<file path="src/rtl/weight_updater_pkg.sv">
// Shared definitions for the weight register bank: Q6.10 width, clamp limits, FSM states.
package weight_updater_pkg;
    localparam int QW = 16;
    localparam logic [QW-1:0] SAT_POS = 16'h7FFF;
    localparam logic [QW-1:0] SAT_NEG = 16'h8000;

    typedef enum logic [1:0] {
        IDLE = 2'd0,
        RUN  = 2'd1,
        DONE = 2'd2
    } state_t;
endpackage

</file>
<file path="src/rtl/weight_sat_add.sv">
// Signed Q6.10 add for the weight update path; clamps on overflow when
// WEIGHT_UPDATER_SAT_EN is defined, otherwise wraps and never reports saturation.
module weight_sat_add
    import weight_updater_pkg::*;
(
    input  logic [QW-1:0] a,
    input  logic [QW-1:0] b,
    output logic [QW-1:0] sum,
    output logic          sat
);
`ifdef WEIGHT_UPDATER_SAT_EN
    logic [QW:0] s17;

    always_comb begin
        s17 = {a[QW-1], a} + {b[QW-1], b};
        sum = s17[QW-1:0];
        sat = 1'b0;
        // Top two bits disagree only when the true sum left the 16-bit range.
        if (s17[QW] != s17[QW-1]) begin
            sat = 1'b1;
            sum = s17[QW] ? SAT_NEG : SAT_POS;
        end
    end
`else
    always_comb begin
        sum = a + b;
        sat = 1'b0;
    end
`endif
endmodule

</file>
<file path="src/rtl/weight_updater.sv">
// Weight bank applying a stream of scaled deltas in frame order, with epoch counting.
// Saturating arithmetic is enabled by defining WEIGHT_UPDATER_SAT_EN.
module weight_updater
    import weight_updater_pkg::*;
#(
    parameter int NUM_W     = 4,
    parameter int AW        = 2,
    parameter int NUM_EPOCH = 1000,
    parameter int EW        = 10
) (
    input  logic          clk,
    input  logic          res,
    input  logic          load_en,
    input  logic [AW-1:0] load_addr,
    input  logic [QW-1:0] load_data,
    input  logic          start,
    input  logic          dcdw_valid,
    input  logic [QW-1:0] dcdw,
    input  logic [AW-1:0] rd_addr,
    output logic [QW-1:0] rd_data,
    output logic          busy,
    output logic          frame_done,
    output logic          done,
    output logic [EW-1:0] epoch_cnt,
    output logic          sat_flag
);
    localparam int             IW         = (NUM_W > 1) ? $clog2(NUM_W) : 1;
    localparam logic [IW-1:0]  LAST_IDX   = IW'(NUM_W - 1);
    localparam logic [AW:0]    NUM_W_C    = (AW + 1)'(NUM_W);
    localparam logic [EW-1:0]  EPOCH_LAST = EW'(NUM_EPOCH - 1);

    logic [NUM_W-1:0][QW-1:0] w;
    state_t                   state;
    logic [IW-1:0]            idx;
    logic [QW-1:0]            upd_sum;
    logic                     upd_sat;
    logic                     rd_ok, load_ok;

    assign rd_ok   = ({1'b0, rd_addr}   < NUM_W_C);
    assign load_ok = ({1'b0, load_addr} < NUM_W_C);

    // Only one weight changes per cycle, so a single adder serves the whole bank.
    weight_sat_add u_add (
        .a   (w[idx]),
        .b   (dcdw),
        .sum (upd_sum),
        .sat (upd_sat)
    );

    always_ff @(posedge clk) begin
        if (!res) begin
            w          <= '0;
            state      <= IDLE;
            idx        <= '0;
            epoch_cnt  <= '0;
            rd_data    <= '0;
            busy       <= 1'b0;
            frame_done <= 1'b0;
            done       <= 1'b0;
            sat_flag   <= 1'b0;
        end else begin
            frame_done <= 1'b0;
            rd_data    <= rd_ok ? w[rd_addr[IW-1:0]] : '0;
            case (state)
                IDLE, DONE: begin
                    if (load_en && load_ok)
                        w[load_addr[IW-1:0]] <= load_data;
                    if (start) begin
                        state     <= RUN;
                        idx       <= '0;
                        epoch_cnt <= '0;
                        sat_flag  <= 1'b0;
                        busy      <= 1'b1;
                        done      <= 1'b0;
                    end
                end
                RUN: begin
                    if (dcdw_valid) begin
                        w[idx] <= upd_sum;
                        if (upd_sat)
                            sat_flag <= 1'b1;
                        if (idx == LAST_IDX) begin
                            idx        <= '0;
                            epoch_cnt  <= epoch_cnt + 1'b1;
                            frame_done <= 1'b1;
                            if (epoch_cnt == EPOCH_LAST) begin
                                state <= DONE;
                                busy  <= 1'b0;
                                done  <= 1'b1;
                            end
                        end else begin
                            idx <= idx + 1'b1;
                        end
                    end
                end
                default: state <= IDLE;
            endcase
        end
    end
endmodule

</file>
<file path="config.mk">
export PLATFORM = asap7
export DESIGN_NAME = weight_updater
export DESIGN_NICKNAME = d
export VERILOG_FILES = /design/src/rtl/weight_updater_pkg.sv /design/src/rtl/weight_sat_add.sv /design/src/rtl/weight_updater.sv
export SDC_FILE = /design/constraint.sdc
export NUM_CORES = 1
export LEC_CHECK = 0
export ABC_AREA = 1
export BUFFER_PORTS_ARGS = -buffer_cell BUFx2_ASAP7_75t_R
export CORE_UTILIZATION = 43
export CORNER = BC
export DETAILED_ROUTE_END_ITERATION = 16
export PLACE_DENSITY = 0.64
export SETUP_SLACK_MARGIN = 20.0
export SKIP_CTS_REPAIR_TIMING = 1
export SLEW_MARGIN = 20
export SYNTH_ARGS = -nofsm -noshare
export SYNTH_HDL_FRONTEND = slang
export SYNTH_SLANG_ARGS = --single-unit
</file>
<file path="constraint.sdc">
# times in ps, capacitances in fF
create_clock -name clk -period 550 [get_ports clk]
set_input_delay 27.5 -clock clk [delete_from_list [all_inputs] [get_ports clk]]
set_output_delay 27.5 -clock clk [all_outputs]
set_load 1 [all_outputs]
</file>
==> results of run 1 <==
-- cells by family after synthesis --
logic type	synth area share
buffers and inverters	0.108
AO/OA/AOI/OAI	0.412
AND/OR/NAND/NOR	0.186
other	0.000413
flip-flops	0.267
adder cells (fa/ha/maj)	0.00193
XOR/XNOR	0.0257
-- cells in the final DEF, fill, tap and decap left out, drive strengths merged, types with 20 or more instances in the layout --
master / n
AND2: 20
BUF: 88
NAND2: 70
OAI21: 74
AOI21: 112
OA21: 55
INV: 156
DFFHQN: 97
NOR2: 89
AO21: 117
-- final cells by class --
cell class                 instances  area (sq um)
inverter                         153          6.82
clock buffer                      11          1.39
fill                            1351           128
clock inverter                     5          1.05
tap                              114          3.32
multi-input combinational        625          66.3
tie                                1        0.0437
sequential                        97          28.3
timing repair buffer              77          5.70
-- registers in the layout (all words and copies together) (netlist names) --
name / flops
epoch_cnt: 10
state: 2
frame_done: 1
done: 1
rd_data: 16
idx: 2
w: 64
busy: 1
-- tightest hold or removal path, cell delays in order --
cell and delay (ps):
BUFx2 11, NOR2x1 12, OAI21x1 11, AOI21x1 7
-- power groups by stage --
stage / sequential [W] / combinational [W] / clock [W]
after floorplan: 0.000313 / 0.000210 / 0
after global placement: 0.000316 / 0.000239 / 0
after detailed placement: 0.000316 / 0.000240 / 0
after CTS: 0.000305 / 0.000240 / 0.000185
after global routing: 0.000306 / 0.000251 / 0.000193
final: 0.000305 / 0.000242 / 0.000184
-- metal layers --
layer,up-vias,GRT usage,share of wire
M3,476,0.212,0.49
M4,58,0.0164,0.084
M1,3138,-,-
M2,4491,0.245,0.40
M5,3,0.0256,0.024
M7,-,0,0
M6,0,0,0.0019
-- through the flow --
stage	area (sq um)	total power [W]	worst slack [ps]	instances	util
global placement	110	0.000555	184	1065	0.458
finish	113	0.000731	168	1083	0.468
global route	113	0.000750	159	1083	0.468
CTS	113	0.000731	179	1081	0.468
detailed placement	110	0.000556	180	1065	0.458
floorplan	106	0.000523	280	926	-
-- worst max-delay path by stage --
stage          startpoint     to  cells past startpoint
2_1_floorplan      idx[0]  w[54]                     14
3_3_place_gp       idx[1]   w[9]                     13
3_5_place_dp       idx[1]   w[9]                     13
4_1_cts            idx[1]   w[9]                     13
5_1_grt            idx[1]   w[9]                     13
6_report           idx[1]   w[9]                     13
==> results.cfg, run 1 <==
[synthesis]
synth_warnings = 1
syn_area_per_cell_sq_um = 0.114
netlist-cell-type-count = 38
yosysSeqAreaShare = 0.267
synth_top_cell_area_share = 0.267
yosys_most_used_dff = DFFHQNx1
netlist.top_cell.by_area = DFFHQNx1
synth_fp_nets = 968
synth-seq-cells = 97
synth_area_sq_um = 106
yosys-top-cells-count = INVx1, AO21x1, AOI21x1, DFFHQNx1, NOR2x1
async_flop_share = 0
yosysMostFrequentCell = INVx1
synth_area_leaders = DFFHQNx1, AOI21x1, AO21x1
synthCells = 926

[power]
p_comb_frac = 0.331
power_density_mw_per_mm2 = 6480
pwr-share-clk = 0.252
swShare = 0.380
leakage_nw = 66.2
power_frac_seq = 0.417
vdd_drop_max_mv = 1.78
switching_power_w = 0.000278
p_int_w = 0.000453

[detailed_routing]
ant_nets = 0
wl_m2_um = 1070
m4_length_um = 225
wl_per_cell_um = 2.48
drc = 0
routed_via_density = 7.54
wirelength_um = 2690
dr.first_iter.drc_count = 98
dr.pass1.iters = 4
m3_length_um = 1330
detailroute.via_count = 8166

[run_status]
status = finished clean

[clock_network]
cts_buffers = 9
clk_pin_slew_ps = 25
htree_levels = 3
clkLatencyLatePin_ps = 52
cts_sinks = 97
cts_root_buf = BUFx4
cts_tree = done
cts_buffer_depth = 2

[sta]
rsz0062_at_grt = false
period_minus_slack_ps = 382
tightest_slew_ps = 198
fin_crit_sh = 0.694
relSlewSlack = 0.380
worst_clock_skew_ps = 4.64
finalMaxSlewViolations = 0
fmax_mhz = 2620
whs_ps = 2.83
setup_viol_count_final = 0
hold_viol = 0
setup_tns_ps = 0

[global_routing]
grt_pass1_wl_um = 4070
grt.total_usage = 0.103
grt_pass1_vias = 7468
grt_max_degree = 37
global_route.overflow_total = 0

[die]
dieArea_sq_um = 313
die_y_um = 17.7
core.rowCount = 57
die_x_um = 17.7
initial_core_util = 0.440
coreArea_sq_um = 241
ioPinCount = 71

[worst_hold_path]
hold_depth = 4
hold_start = start
whs_endpoint = state[1]
hold_path_class = input port to flop

[critical_path]
path_class = flop to flop
slowest_stage = DFFHQNx1
worst-path-buf-inv = 4
crit_required_ps = 592
crit_path_start_kind = flop
timing.rr.end = w[9]
timing.rr.start = idx[1]
critPathMaxFanout = 15
worstSetupEndpointType = flop
reg2reg_slack_ps = 168
worst-r2r-cell-count = 13
cp_common_cell = AOI21x1
path_delay_family = buffers and inverters
arrival_ps = 424
cpPeakStageDelay_ps = 75
cp_cell_sequence = BUFx3, INVx3, OAI21x1, AOI21x1, INVx1, NAND2x1, NOR2x1, AOI21x1, INVx1, NAND2x1, AND3x2, OAI21x1, AOI21x1

[flow_run]
drv_cap = 0

[placed_design]
portBuffers = 69
place.gp.congestion = 0.577
place_hpwl_um = 1830

[layout]
nets = 1006
drive_gt1_frac = 0.223
syn_to_final_growth_pct = 6.49
n_antenna_cell = 0
No activity file was read; power rests on OpenSTA's default activity.
==> run 2: changes to the inputs <==
- PLACE_DENSITY: 0.64 -> 0.66
- clock period: 550 -> 320 ps (I/O delays scaled with it)
==> results.cfg, run 2 (synthesis results as in run 1) <==
[critical_path]
cp_common_cell = AOI21x1
path_class = flop to flop
cpPeakStageDelay_ps = 48
critPathMaxFanout = 12
worst-path-buf-inv = 4
path_delay_family = simple AND/OR/NAND/NOR gates
worst-r2r-cell-count = 14
timing.rr.start = idx[0]
path_depth = 14
arrival_ps = 332
worstSetupEndpointType = flop
crit_path_start_kind = flop
crit_required_ps = 362
reg2reg_slack_ps = 30
cp_cell_sequence = BUFx3, BUFx4f, NOR2x1, OAI21x1, AOI21x1, INVx1, NAND2x1, NOR2x1, AOI21x1, INVx1, NAND2x1, AND3x2, OAI21x1, AOI21x1
slowest_stage = DFFHQNx2
timing.rr.end = w[9]

[detailed_routing]
drc = 0
dr.pass1.iters = 6
wl_per_cell_um = 2.37
dr.first_iter.drc_count = 164
ant_nets = 0
wirelength_um = 2650
m3_length_um = 1270
wl_m2_um = 1060
routed_via_density = 7.39
detailroute.via_count = 8253
m4_length_um = 269

[die]
die_y_um = 17.7
core.rowCount = 57
dieArea_sq_um = 313
initial_core_util = 0.440
die_x_um = 17.7
ioPinCount = 71
coreArea_sq_um = 241

[clock_network]
cts_root_buf = BUFx4
clk_pin_slew_ps = 25
clkLatencyLatePin_ps = 53
htree_levels = 3
cts_tree = done
cts_buffer_depth = 2
cts_buffers = 9
cts_sinks = 97

[sta]
relSlewSlack = 0.559
setup_tns_ps = 0
fmax_mhz = 3450
fin_crit_sh = 0.907
worst_clock_skew_ps = 5.12
rsz0062_at_grt = false
setup_viol_count_final = 0
hold_viol = 0
tightest_slew_ps = 141
finalMaxSlewViolations = 0
period_minus_slack_ps = 290
fin_ws_ps = 29.7

[placed_design]
portBuffers = 69
post-place-ws_ps = 24.9
place_hpwl_um = 1880
place.gp.congestion = 0.582
placed_area_sq_um = 112

[worst_hold_path]
hold_path_class = input port to flop
hold_start = dcdw_valid
hold_depth = 5
whs_endpoint = state[1]

[run_status]
status = finished clean

[global_routing]
grt_pass1_vias = 7284
global_route.overflow_total = 0
grt_pass1_wl_um = 4000
grt.total_usage = 0.101
grt_max_degree = 35

[layout]
final_core_util = 0.480
final_cell_mix = INVx1, AO21x1, AOI21x1, DFFHQNx1, BUFx2
final_area_sq_um = 116
drive_gt1_frac = 0.250
regMostFlops = w
final_common_cell = INVx1
largestRegisters = w x64, rd_data x16, epoch_cnt x10
nets = 1040
n_antenna_cell = 0
syn_to_final_growth_pct = 9.23
largest_reg_flops = 64

[flow_run]
drv_cap = 0

[power]
p_int_w = 0.000756
vdd_drop_max_mv = 3.27
leakage_nw = 68.7
p_comb_frac = 0.346
swShare = 0.390
power_frac_seq = 0.422
switching_power_w = 0.000484
power_density_mw_per_mm2 = 10700
pwr-share-clk = 0.232
==> run 2: changes by cell type in the layout (fill, tap and decap cells not counted), sizes merged <==
cell and delta:
BUF +32, CKINVDC +1, INV +1
==> run 2: tightest hold or removal path, cell delays in order <==
cell and delay, ps:
BUFx2 11, BUFx2 14, INVx1 5, OR4x1 14
AOI21x1 7
==> run 2: worst max-delay path by stage <==
stage,startpoint,endpoint,slack (ps)
floorplan,idx[0],w[54],50
global placement,idx[0],w[46],27
detailed placement,idx[0],w[60],25
CTS,idx[0],w[60],25
global route,idx[0],w[9],21
finish,idx[0],w[9],30
==> run 2: through the flow <==
step	std cells	hold slack (ps)	power (W)
2_1_floorplan	926	16.9	0.000900
3_3_place_gp	1080	33.8	0.000959
3_5_place_dp	1080	33.5	0.000960
4_1_cts	1096	-25.7	0.00123
5_1_grt	1117	0.440	0.00127
6_report	1117	1.98	0.00124
==> run 2: layout make-up <==
cell class              instances  area [sq um]
clock buffers                  10          1.04
clock inverters                 6          1.36
fillers                      1342           125
inverters                     153          6.85
multi-input cells             625          66.3
flip-flops and latches         97          28.3
well taps                     114          3.32
tie cells                       1        0.0437
repair buffers                110          8.51
repair inverters                1        0.0875
==> run 2: power groups by stage <==
stage          Clock (W)  Combinational, W  Sequential (W)
2_1_floorplan          0          0.000362        0.000538
3_3_place_gp           0          0.000417        0.000543
3_5_place_dp           0          0.000417        0.000543
4_1_cts         0.000289          0.000419        0.000524
5_1_grt         0.000302          0.000447        0.000525
6_report        0.000287          0.000429        0.000524
==> run 2: per-layer routing <==
| layer | global-route usage | up-vias | part of all wire |
|---|---|---|---|
| M3 | 0.201 | 537 | 0.48 |
| M1 | - | 3206 | - |
| M2 | 0.248 | 4453 | 0.40 |
| M4 | 0.0199 | 57 | 0.10 |
| M5 | 0.0210 | 0 | 0.020 |
| M7 | 0 | - | 0 |
| M6 | 0 | 0 | 0 |
==> run 3: changes to the inputs <==
- REMOVE_ABC_BUFFERS: not set -> 1
==> results.cfg, run 3 (synthesis results as in run 1) <==
[critical_path]
arrival_ps = 331
cp_cell_sequence = BUFx6f, INVx8, NOR2x1, OAI21x1, AOI21x1, INVx1, FAx1, INVx1, NOR3x1, OAI21x1, INVx1, AOI211x1, OAI21x1, AOI21x1
path_class = flop to flop
cpPeakStageDelay_ps = 45
crit_path_start_kind = flop
worstSetupEndpointType = flop
crit_required_ps = 362
slowest_stage = DFFHQNx2
critPathMaxFanout = 34

[die]
die_y_um = 17.7
die_x_um = 17.7
core.rowCount = 57
ioPinCount = 71
initial_core_util = 0.440
coreArea_sq_um = 241
dieArea_sq_um = 313

[clock_network]
cts_sinks = 97
cts_buffers = 9
clk_pin_slew_ps = 26
cts_buffer_depth = 2
htree_levels = 3
cts_tree = done
clkLatencyLatePin_ps = 52
cts_root_buf = BUFx4

[sta]
relSlewSlack = 0.587
tightest_slew_ps = 132
whs_ps = 0.637
hold_viol = 0
fin_ws_ps = 31.1
worst_clock_skew_ps = 5.60
rsz0062_at_grt = false
fmax_mhz = 3460
period_minus_slack_ps = 289
finalMaxSlewViolations = 0
setup_viol_count_final = 0
fin_crit_sh = 0.903

[layout]
final.fill_count = 1357
syn_to_final_growth_pct = 9.31
regMostFlops = w
n_antenna_cell = 0
nets = 1039
final_cell_mix = INVx1, AO21x1, AOI21x1, DFFHQNx1, BUFx2
largestRegisters = w x64, rd_data x16, epoch_cnt x10
largest_reg_flops = 64
drive_gt1_frac = 0.250
fin_cells = 1116
final_common_cell = INVx1
final_core_util = 0.481
final_area_sq_um = 116

[placed_design]
place_inst = 1083
portBuffers = 69
place.gp.congestion = 0.613
place_hpwl_um = 1780
placed_area_sq_um = 112
post-place-ws_ps = 7.14

[detailed_routing]
detailroute.via_count = 8283
dr.first_iter.drc_count = 139
drc = 0
wl_per_cell_um = 2.28
wirelength_um = 2550
dr.pass1.iters = 4
ant_nets = 0
routed_via_density = 7.42

[flow_run]
drv_cap = 0

[power]
leakage_nw = 69.2
vdd_drop_max_mv = 3.39
power_density_mw_per_mm2 = 10900

[worst_hold_path]
hold_path_class = input port to flop

[run_status]
status = finished clean

[global_routing]
grt_pass1_vias = 7322
grt_pass1_wl_um = 3900
grt_max_degree = 35
grt.total_usage = 0.0981
global_route.overflow_total = 0
run 3: cell count changes in the layout (fill, tap and decap cells not counted), sizes merged:
cell / previous run / this run
INV: 157 / 156
CKINVDC: 3 / 2
BUF: 120 / 121
run 3: through the flow:
stage / total power (W) / TNS (ps)
final: 0.00126 / 0
after global placement: 0.000957 / 0
after CTS: 0.00126 / 0
after detailed placement: 0.000958 / 0
after global routing: 0.00129 / 0
after floorplan: 0.000884 / -5529
run 3: path summary, 6_finish.rpt:
kind	startpoint	end	slack (ps)	cells past startpoint
worst min-delay path	load_data[3]	w[19]	0.6	4
worst max register to register	idx[0]	w[14]	31	14
worst max-delay path	idx[0]	w[14]	31	14
worst min register to register	epoch_cnt[5]	epoch_cnt[5]	43	1
run 3: final cells by class:
| class | count | area [sq um] | area share |
|---|---|---|---|
| clock inverters | 5 | 0.933 | 0.00805 |
| well taps | 114 | 3.32 | 0.0287 |
| multi-input cells | 625 | 66.3 | 0.572 |
| tie cells | 1 | 0.0437 | 0.000378 |
| repair buffers | 110 | 8.68 | 0.0749 |
| inverters | 153 | 6.85 | 0.0591 |
| clock buffers | 11 | 1.47 | 0.0127 |
| flip-flops and latches | 97 | 28.3 | 0.244 |
run 3: per-layer routing:
metal	GRT usage	up-vias	share of wire	routed length (um)
M7	0	-	0	0
M1	-	3204	-	-
M2	0.245	4464	0.39	1000
M5	0.0177	2	0.020	51
M4	0.0255	61	0.12	304
M6	0	0	0.00039	1
M3	0.189	552	0.47	1190
run 3: critical path: cells and delay by family (launching register included):
kind | cells | cell delay [ps]
compound gates | 6 | 99
flops | 1 | 45
fa+ha+maj | 1 | 15
simple gates | 2 | 31
buf+inv | 5 | 83
run 3: power by group:
group          internal (W)  total (W)  leakage, nW  switching (W)
Sequential         0.000497   0.000523         15.9      0.0000264
Clock              0.000130   0.000312         1.63       0.000182
Combinational      0.000163   0.000424         51.7       0.000261
Total              0.000791    0.00126         69.2       0.000469
